## src/rtl/pcs_tx_pkg.sv

```systemverilog
// Shared constants for the 64b/66b TX path: block geometry, scrambler taps and seed,
// and the legal sync-header codes.
package pcs_tx_pkg;

  localparam int NB_DATA_CODED = 66;
  localparam int NB_PAYLOAD    = 64;
  localparam int NB_HEADER     = NB_DATA_CODED - NB_PAYLOAD;
  localparam int NB_SCR_STATE  = 58;

  // Tap indices into the state, where state[k] is the scrambled bit sent k+1 bits earlier.
  localparam int SCR_TAP_A = 38;
  localparam int SCR_TAP_B = 57;

  localparam logic [NB_SCR_STATE-1:0] SCR_SEED = {NB_SCR_STATE{1'b1}};

  localparam logic [NB_HEADER-1:0] SH_DATA = 2'b01;
  localparam logic [NB_HEADER-1:0] SH_CTRL = 2'b10;

endpackage

```

## src/rtl/scrambler_step.sv

```systemverilog
// One 64-bit step of the self-synchronous scrambler G(x) = 1 + x^39 + x^58.
// Payload bit 63 is sent first; the history and the new bits share one MSB-first chain.
module scrambler_step
  import pcs_tx_pkg::*;
(
  input  logic [NB_PAYLOAD-1:0]   payload_i,
  input  logic [NB_SCR_STATE-1:0] state_i,
  output logic [NB_PAYLOAD-1:0]   scrambled_o,
  output logic [NB_SCR_STATE-1:0] next_state_o
);

  // chain[63:0] holds the new scrambled bits, chain[121:64] the prior history, so the
  // bit sent d positions before chain[i] sits at chain[i+d].
  logic [NB_SCR_STATE+NB_PAYLOAD-1:0] chain;

  always_comb begin
    chain = {state_i, {NB_PAYLOAD{1'b0}}};
    for (int i = NB_PAYLOAD - 1; i >= 0; i--) begin
      chain[i] = payload_i[i] ^ chain[i + SCR_TAP_A + 1] ^ chain[i + SCR_TAP_B + 1];
    end
  end

  assign scrambled_o  = chain[NB_PAYLOAD-1:0];
  assign next_state_o = chain[NB_SCR_STATE-1:0];

endmodule

```

## src/rtl/pcs_tx_scrambler.sv

```systemverilog
// 64b/66b TX scrambler: registers, accept logic and bypass mux around scrambler_step.
// Sync header passes through untouched; one clock of latency.
module pcs_tx_scrambler
  import pcs_tx_pkg::*;
(
  input  logic                     i_clock,
  input  logic                     i_reset,
  input  logic                     i_enable,
  input  logic                     i_valid,
  input  logic                     i_bypass,
  input  logic [NB_DATA_CODED-1:0] i_tx_coded,
  output logic [NB_DATA_CODED-1:0] o_tx_scrambled,
  output logic                     o_valid
);

  logic                     acc;
  logic [NB_SCR_STATE-1:0]  state_q, state_d;
  logic [NB_DATA_CODED-1:0] data_q, data_d;
  logic                     valid_q;
  logic [NB_PAYLOAD-1:0]    scr_payload;
  logic [NB_SCR_STATE-1:0]  scr_next_state;

  assign acc = i_enable & i_valid;

  scrambler_step u_step (
    .payload_i    (i_tx_coded[NB_PAYLOAD-1:0]),
    .state_i      (state_q),
    .scrambled_o  (scr_payload),
    .next_state_o (scr_next_state)
  );

  always_comb begin
    state_d = state_q;
    data_d  = data_q;
    if (acc) begin
      data_d[NB_DATA_CODED-1:NB_PAYLOAD] = i_tx_coded[NB_DATA_CODED-1:NB_PAYLOAD];
      // Bypass leaves the history alone so scrambling resumes seamlessly afterwards.
      if (i_bypass) begin
        data_d[NB_PAYLOAD-1:0] = i_tx_coded[NB_PAYLOAD-1:0];
      end else begin
        data_d[NB_PAYLOAD-1:0] = scr_payload;
        state_d                = scr_next_state;
      end
    end
  end

  always_ff @(posedge i_clock) begin
    if (i_reset) begin
      state_q <= SCR_SEED;
      data_q  <= '0;
      valid_q <= 1'b0;
    end else begin
      state_q <= state_d;
      data_q  <= data_d;
      valid_q <= acc;
    end
  end

  assign o_tx_scrambled = data_q;
  assign o_valid        = valid_q;

endmodule

```

## config.mk

```make
export PLATFORM = asap7
export DESIGN_NAME = pcs_tx_scrambler
export DESIGN_NICKNAME = d
export VERILOG_FILES = /design/src/rtl/pcs_tx_pkg.sv /design/src/rtl/scrambler_step.sv /design/src/rtl/pcs_tx_scrambler.sv
export SDC_FILE = /design/constraint.sdc
export NUM_CORES = 1
export LEC_CHECK = 0
export ABC_AREA = 1
export BUFFER_PORTS_ARGS = -buffer_cell BUFx4_ASAP7_75t_R
export CELL_PAD_IN_SITES_DETAIL_PLACEMENT = 1
export CELL_PAD_IN_SITES_GLOBAL_PLACEMENT = 2
export CORE_MARGIN = 1
export CORE_UTILIZATION = 41
export CORNER = TC
export CTS_BUF_LIST = BUFx8_ASAP7_75t_R
export CTS_CLUSTER_DIAMETER = 8
export DETAILED_ROUTE_END_ITERATION = 10
export GPL_TIMING_DRIVEN = 0
export PLACE_DENSITY = 0.95
export SYNTH_ARGS = -nofsm -noshare
export SYNTH_HDL_FRONTEND = slang
export SYNTH_HIERARCHICAL = 1
export SYNTH_MINIMUM_KEEP_SIZE = 0
export SYNTH_SLANG_ARGS = --single-unit
```

## constraint.sdc

```tcl
# times in ps, capacitances in fF
create_clock -name i_clock -period 720 [get_ports i_clock]
set_input_delay 36 -clock i_clock [delete_from_list [all_inputs] [get_ports i_clock]]
set_output_delay 36 -clock i_clock [all_outputs]
set_load 10 [all_outputs]
```

Yosys cells after proc, flatten, opt, wreduce, memory -nomap -nowiden
Index checks and enable logic that the tools add are counted.
- bits in registers: 125
- input bits: 71
- output and inout bits: 67
- muxes and demuxes: 1
- bitwise logic cells: 130
- reductions and logical operators: 1
- operators with widths (cell ; count):
    $xor A1 B1 Y1 ; 128
    $mux W64 ; 1
    $reduce_and A2 Y1 ; 1
    $and A1 B1 Y1 ; 1
    $not A1 Y1 ; 1

Longest topological paths before layout
Gate-level depths: netlist of run 1.
- word-level depth: 5
- gate-level depth with buffers: 11

Hierarchy
The synthesis of run 1 kept the hierarchy.
- modules (own cells, without submodules) (module ; times used ; cells each ; area an instance (µm²) ; sequential area each (µm²)):
    pcs_tx_scrambler ; 1 ; 872 ; 98.780 ; 36.450
    scrambler_step ; 1 ; 303 ; 34.496 ; 0.000

Worst setup path before layout of run 1
Ideal clock, no wire load.
- kind: reg-to-reg
- start: register state_q[33]
- end: register data_q[0], in the netlist o_tx_scrambled[0]
- library setup time: 18.8 ps
- data arrival time: 234.7 ps
- slack: 466.4 ps
- stages on the path, launching flop included: 11
- path buffers: 1
- cells stage by stage: DFFHQNx1 -> INVx1 -> XOR2x1 -> XOR2x2 -> INVx2 -> OAI21x1 -> NAND2x2 -> BUFx2 -> AND2x2 -> OAI21x1 -> INVx1
- longest elaborated chain between the ends: 4
- elaborated cells between the ends (all ways): 6
- those cells by class: 1 x mux; 5 x bitwise
- RTL lines (element ; line ; RTL):
    start: declaration ; pcs_tx_scrambler.sv:17 ; logic [NB_SCR_STATE-1:0] state_q, state_d;
    start signal: assignment ; pcs_tx_scrambler.sv:53 ; state_q <= state_d;
    $xor A1 B1 Y1 (2 in series) ; scrambler_step.sv:19 ; chain[i] = payload_i[i] ^ chain[i + SCR_TAP_A + 1] ^ chain[i + SCR_TAP_B + 1];
    net scr_payload[58] ; pcs_tx_scrambler.sv:20 ; logic [NB_PAYLOAD-1:0] scr_payload;
    $xor A1 B1 Y1 ; scrambler_step.sv:19 ;
    net scr_next_state[0] ; pcs_tx_scrambler.sv:21 ; logic [NB_SCR_STATE-1:0] scr_next_state;
    $mux W64 ; pcs_tx_scrambler.sv:38 ; if (i_bypass) begin
    end signal: assignment ; pcs_tx_scrambler.sv:54 ; data_q <= data_d;
    end: declaration ; pcs_tx_scrambler.sv:18 ; logic [NB_DATA_CODED-1:0] data_q, data_d;
The timed path passes the listed nets, and every way through them passes these cells.
A chain may end at the register's enable or synchronous reset.

Worst setup path in the final report of run 1
- start: register state_q[31]
- end: register data_q[17], in the netlist o_tx_scrambled[17]
- longest elaborated chain between the ends: 5
- RTL lines (element ; line):
    $xor A1 B1 Y1 (4 in series) ; scrambler_step.sv:19
    net scr_next_state[17] ; pcs_tx_scrambler.sv:21
    $mux W64 ; pcs_tx_scrambler.sv:38
The timed path passes the listed nets, and every way through them passes these cells.

==> results of run 1 <==
==> metrics by stage <==
stage	cell area (um2)	setup WS [ps]
after floorplan	133	466
after global placement	151	448
after detailed placement	151	446
after CTS	155	447
after global routing	155	441
final	155	446
==> layout make-up <==
cell class | instances | area, um2
plain buffers | 117 | 9.17
fillers | 2274 | 165
clock inverters | 14 | 1.18
flip-flops and latches | 125 | 36.5
clock buffers | 17 | 2.97
repair buffers | 138 | 14.0
multi-input cells | 706 | 77.7
inverters | 227 | 9.96
well taps | 132 | 3.85
==> power groups by stage <==
stage	sequential, mW	combinational (mW)	clock [mW]
finish	0.230	0.250	0.181
global placement	0.237	0.249	0
CTS	0.231	0.252	0.182
floorplan	0.236	0.202	0
detailed placement	0.237	0.251	0
global route	0.231	0.261	0.189
==> worst max-delay path: cells and delay by family, from the launching register on <==
| family | cells | cell delay [ps] |
|---|---|---|
| xor+xnor | 3 | 122 |
| buf+inv | 3 | 54 |
| flops | 1 | 51 |
| simple gates | 1 | 20 |
| compound gates | 1 | 9 |
==> repair_timing <==
action	4_1_cts	5_1_grt
endpoints found under the hold margin	2	0
gates resized for setup	0	0
hold buffers	2	0
==> worst min-delay path by stage <==
stage                                            to                            start  slack (ps)
global placement    o_tx_scrambled[64]$_SDFFE_PP0P_  o_tx_scrambled[64]$_SDFFE_PP0P_          58
finish              o_tx_scrambled[51]$_SDFFE_PP0P_                   i_tx_coded[51]          16
global route        o_tx_scrambled[51]$_SDFFE_PP0P_                   i_tx_coded[51]          15
detailed placement  o_tx_scrambled[64]$_SDFFE_PP0P_  o_tx_scrambled[64]$_SDFFE_PP0P_          59
floorplan           o_tx_scrambled[64]$_SDFFE_PP0P_                   i_tx_coded[64]          44
CTS                 o_tx_scrambled[51]$_SDFFE_PP0P_                   i_tx_coded[51]          15
==> registers in the layout, indices dropped and copies added (netlist names) <==
register	flops
state_q	58
o_valid	1
o_tx_scrambled	66
==> per-layer routing <==
layer | routed length [um] | up-vias | share of wire, % | GRT usage, %
M1 | - | 3720 | - | -
M2 | 1250 | 4905 | 41 | 21.1
M3 | 1550 | 326 | 50 | 20.4
M4 | 168 | 102 | 5.5 | 2.31
M5 | 106 | 0 | 3.4 | 2.58
M6 | 0 | 0 | 0 | 0
M7 | 0 | - | 0 | 0
==> layout by cell type (no fill, tap or decap) <==
cell type    n
AND2x2      70
AOI211x1     2
AOI21x1    146
BUFx2       94
BUFx3       17
BUFx4      137
BUFx4f       5
BUFx6f       2
BUFx8       17
DFFHQNx1   125
INVx1      225
INVx2        6
INVx3        1
INVx4        4
INVx5        4
INVx6        1
NAND2x1    272
NAND2x2      3
NOR2x1      10
OAI21x1     83
XNOR2x2     31
XOR2x1      11
XOR2x2      78
==> cell families after synthesis <==
| logic type | share of synthesized area [%] |
|---|---|
| AOI/OAI and AO/OA | 20.3 |
| DFF | 27.3 |
| and+or+nand+nor | 23.4 |
| xor gates and xnor gates | 14.6 |
| buffers and inverters | 14.4 |
==> impl_metrics.tcl, run 1 <==
set metrics [dict create \
    path_cells "INVx1, XOR2x2, XNOR2x2, XOR2x2, BUFx2, AND2x2, OAI21x1, INVx1" \
    dp.cells 1443 \
    io_buffers 136 \
    final_util_pct 48.5 \
    clk_pin_slew_ps 18 \
    cp_max_fo 3 \
    postRouteAntennaNets 0 \
    synth_largest_area_cell "DFFHQNx1" \
    synth.distinct_cells 18 \
    track_usage_pct 9.60 \
    postSynthCellCount 1175 \
    post-route-period-util_pct 38.0 \
    yosys_warnings 33 \
    cts_made_buffers 17 \
    cpPeakStageDelay_ps 51 \
    power.share.clock_pct 27.3 \
    cts_tree "done" \
    slew_violations 0 \
    dpl.hpwl_mm 2.58 \
    drtIter0Drc 88 \
    grt_pass1_wl_mm 4.75 \
    rsz0062_at_grt "false" \
    internal_power_mw 0.423 \
    synthToLayoutAreaGrowth_pct 16.5 \
    hold_viol_final 0 \
    status "complete, no violations" \
    num_rows 66 \
    htree_levels 4 \
    maxCapViolCount 0 \
    cts.path.max_buffers 2 \
    post_drt_via_cell_ratio 6.13 \
    synth_top_area_share_pct 27.3 \
    worstPathRequired_ps 771 \
    synthTopCellsByArea "DFFHQNx1 (27%), NAND2x1 (18%), AOI21x1 (13%)" \
    cp_slowest_cell "DFFHQNx1" \
    postCtsSetupRepairBufs 0 \
    fin_skew_ps 5.06 \
    start_kind "flip-flop" \
    grt_max_degree 17 \
    die_x_um 20.0 \
    yosysMostFrequentCell "NAND2x1" \
    wirelength_mm 3.08 \
    layout-drive-gt1-share_pct 35.0 \
    core-area_um2 320 \
    synthFlopType "DFFHQNx1" \
    wl_per_cell_um 2.09 \
    vias 9053 \
    whs_ps 16.4 \
    ys_seq_area_share_pct 27.3 \
    drc 0 \
    nets 1403 \
    min_path_type "input pin to flip-flop" \
    synthesis.area_um2 133 \
    leakage_nw 129 \
    start_util_pct 41.6 \
    power_frac_seq_pct 34.8 \
    peakVddDrop_v 0.00136 \
    finalSetupViolCount 0 \
    synthArstFlopShare_pct 0 \
    cts.sink_count 125 \
    path_class "flip-flop to flip-flop" \
    synth_nets 1246 \
    power.density_mw_per_mm2 4260 \
    grt_pass1_vias 8972 \
    p_sw_mw 0.238 \
    synth.ff_latch_count 125 \
    pwr-share-comb_pct 37.9 \
    num_io_pins 138 \
    root_buffer "BUFx8" \
    avgSynthCellArea_um2 0.113 \
    min_path_cells 5 \
    diodes 0 \
    die_h_um 20.0 \
    swShare_pct 36.0 \
    instances_no_fill 1476 \
    r2r.worst_path.cells 8 \
    synth_commonest_cells "NAND2x1 (272), INVx1 (225), AOI21x1 (146)" \
    dieArea_um2 401 \
    grt_overflow 0 \
    tightestPinTransition_ps 83.9 \
    finalCriticalPeriod_ps 274 \
    total_power_mw 0.661 \
    fmax_mhz 3650 \
    r2r-start "state_q[31]$_SDFFE_PP1P_" \
    worstSetupStartpoint "state_q[31]$_SDFFE_PP1P_" \
    rr_endpoint "o_tx_scrambled[17]$_SDFFE_PP0P_" \
    drtPass1Iterations 4 \
    setup.worst_path.end "o_tx_scrambled[17]$_SDFFE_PP0P_" \
    fin_setup_tns_ps 0 \
    r2r_slack_ps 446 \
    slew_headroom_pct 73.8 \
    cp-end-kind "flip-flop" \
    clock_latency_ps 65 \
    gp_congestion 0.561 \
    cp.arrival_ps 325 \
]
No activity file was read; power rests on OpenSTA's default activity.
==> inputs of run 2 (changes only) <==
--- a/config.mk
+++ b/config.mk
@@ -10,13 +10,13 @@
 export CELL_PAD_IN_SITES_DETAIL_PLACEMENT = 1
 export CELL_PAD_IN_SITES_GLOBAL_PLACEMENT = 2
 export CORE_MARGIN = 1
-export CORE_UTILIZATION = 41
+export CORE_UTILIZATION = 38
 export CORNER = TC
 export CTS_BUF_LIST = BUFx8_ASAP7_75t_R
 export CTS_CLUSTER_DIAMETER = 8
 export DETAILED_ROUTE_END_ITERATION = 10
 export GPL_TIMING_DRIVEN = 0
-export PLACE_DENSITY = 0.95
+export PLACE_DENSITY = 0.94
 export SYNTH_ARGS = -nofsm -noshare
 export SYNTH_HDL_FRONTEND = slang
 export SYNTH_HIERARCHICAL = 1
==> constraint.sdc (replaced) <==
# times in ps, capacitances in fF
create_clock -name i_clock -period 255 [get_ports i_clock]
set_input_delay 12.75 -clock i_clock [delete_from_list [all_inputs] [get_ports i_clock]]
set_output_delay 12.75 -clock i_clock [all_outputs]
set_load 10 [all_outputs]
==> run 2 against run 1 <==
Effect of this change: via count rose by 5.2%; setup slack got worse by 440 ps; sequential power rose to 2.8 times the previous value; sequential cell count did not move; largest power group unchanged; final cell count rose by 7.2%; count of clock-buffer cells in the layout rose by 1; clock power rose to 2.8 times the previous value.
==> impl_metrics.tcl, run 2 (synthesized netlist as in run 1, its figures left out) <==
set metrics [dict create \
    synthToLayoutAreaGrowth_pct 23.2 \
    grt_overflow 0 \
    place_area_um2 151 \
    cp.arrival_ps 304 \
    die_x_um 20.7 \
    r2r.worst_path.cells 8 \
    diodes 0 \
    r2r-start "state_q[21]$_SDFFE_PP1P_" \
    gp_congestion 0.556 \
    cp_max_fo 2 \
    cts.path.max_buffers 2 \
    slew_violations 0 \
    cts.sink_count 125 \
    final_util_pct 47.2 \
    total_power_mw 1.92 \
    cts_tree "done" \
    grt_pass1_wl_mm 4.95 \
    fin_setup_tns_ps 0 \
    min_from "i_tx_coded[44]" \
    worstHoldEndpoint "o_tx_scrambled[44]$_SDFFE_PP0P_" \
    htree_levels 4 \
    root_buffer "BUFx8" \
    tightestPinTransition_ps 83.3 \
    dpl.hpwl_mm 2.62 \
    path_class "flip-flop to flip-flop" \
    min_path_cells 5 \
    die_h_um 20.7 \
    drtIter0Drc 129 \
    min_path_type "input pin to flip-flop" \
    start_util_pct 38.3 \
    layout-drive-gt1-share_pct 42.5 \
    io_buffers 136 \
    track_usage_pct 9.32 \
    peakVddDrop_v 0.00408 \
    wirelength_mm 3.27 \
    post-route-period-util_pct 98.7 \
    finalSetupViolCount 0 \
    grt_max_degree 17 \
    slew_headroom_pct 74.0 \
    vias 9521 \
    fin_skew_ps 7.28 \
    drc 0 \
    mostFrequentLayoutCell "NAND2x1" \
    leakage_nw 141 \
    num_io_pins 138 \
    cp-end-kind "flip-flop" \
    mostFrequentLayoutCells "NAND2x1 (267), INVx1 (186), BUFx2 (148)" \
    final_area_um2 164 \
    r2r_slack_ps 3 \
    wl_per_cell_um 2.07 \
    nets 1503 \
    drtPass1Iterations 3 \
    num_rows 69 \
    grt_pass1_vias 9377 \
    status "complete, no violations" \
    cts_made_buffers 17 \
    worstPathRequired_ps 307 \
    nFillCells 2459 \
    fmax_mhz 3970 \
    start_kind "flip-flop" \
    postRouteAntennaNets 0 \
    power.density_mw_per_mm2 11700 \
    core-area_um2 348 \
    largest_reg_flops 66 \
    hold_viol_final 0 \
    maxCapViolCount 0 \
    finalCriticalPeriod_ps 252 \
    clock_latency_ps 66 \
    dieArea_um2 430 \
    clk_pin_slew_ps 15 \
    post_drt_via_cell_ratio 6.02 \
    rr_endpoint "o_tx_scrambled[7]$_SDFFE_PP0P_" \
]
## run 2: how the worst max path moves through the flow
stage	start	end	cells past startpoint
global route	state_q[21]$_SDFFE_PP1P_	o_tx_scrambled[7]$_SDFFE_PP0P_	8
CTS	state_q[31]$_SDFFE_PP1P_	o_tx_scrambled[17]$_SDFFE_PP0P_	8
finish	state_q[21]$_SDFFE_PP1P_	o_tx_scrambled[7]$_SDFFE_PP0P_	8
detailed placement	state_q[33]$_SDFFE_PP1P_	o_tx_scrambled[0]$_SDFFE_PP0P_	9
global placement	state_q[33]$_SDFFE_PP1P_	o_tx_scrambled[0]$_SDFFE_PP0P_	9
floorplan	state_q[33]$_SDFFE_PP1P_	o_tx_scrambled[0]$_SDFFE_PP0P_	10
## run 2: through the flow
stage	setup slack [ps]	instances	hold slack, ps
6_report	3.33	1582	3.68
5_1_grt	-1.87	1582	1.10
4_1_cts	0.432	1566	0.447
3_5_place_dp	-19.9	1449	47.8
3_3_place_gp	-18.9	1449	46.8
2_1_floorplan	1.45	1175	21.2
## run 2: critical path, cell delays in order (launching register included)
cell	delay, ps
DFFHQNx1	55
INVx2	14
XOR2x2	38
XNOR2x2	38
XOR2x2	37
BUFx2	19
AND2x2	20
OAI21x1	9
INVx1	10
## run 2: report_power, final
part	total (mW)	internal [mW]	switching [mW]
sequential	0.652	0.629	0.0233
combinational	0.761	0.353	0.408
clock	0.507	0.257	0.251
total	1.92	1.24	0.682
## run 2: repair_timing
item / CTS / global route
hold buffers: 62 / 1
endpoints found under the setup margin: 20 / 20
endpoints found under the hold margin: 60 / 1
resized for setup: 26 / 23
pin swaps: 14 / 40
setup buffers: 24 / 27
## run 2: final cells by class
class                           instances  area, um2  area share (%)
Multi-Input combinational cell        706       78.0            47.5
Clock buffer                           18       3.15            1.92
Buffer                                105       8.11            4.94
Inverter                              227       10.6            6.43
Sequential cell                       125       36.5            22.2
Clock inverter                         13      0.933           0.568
Timing Repair Buffer                  250       23.0            14.0
Tap cell                              138       4.02            2.45
## run 2: metal layers
layer	vias up	wire, um	GRT usage (%)
M1	3923	-	-
M2	5165	1310	20.4
M3	339	1660	20.0
M4	94	181	2.19
M5	0	113	2.46
M6	0	0	0
M7	-	0	0
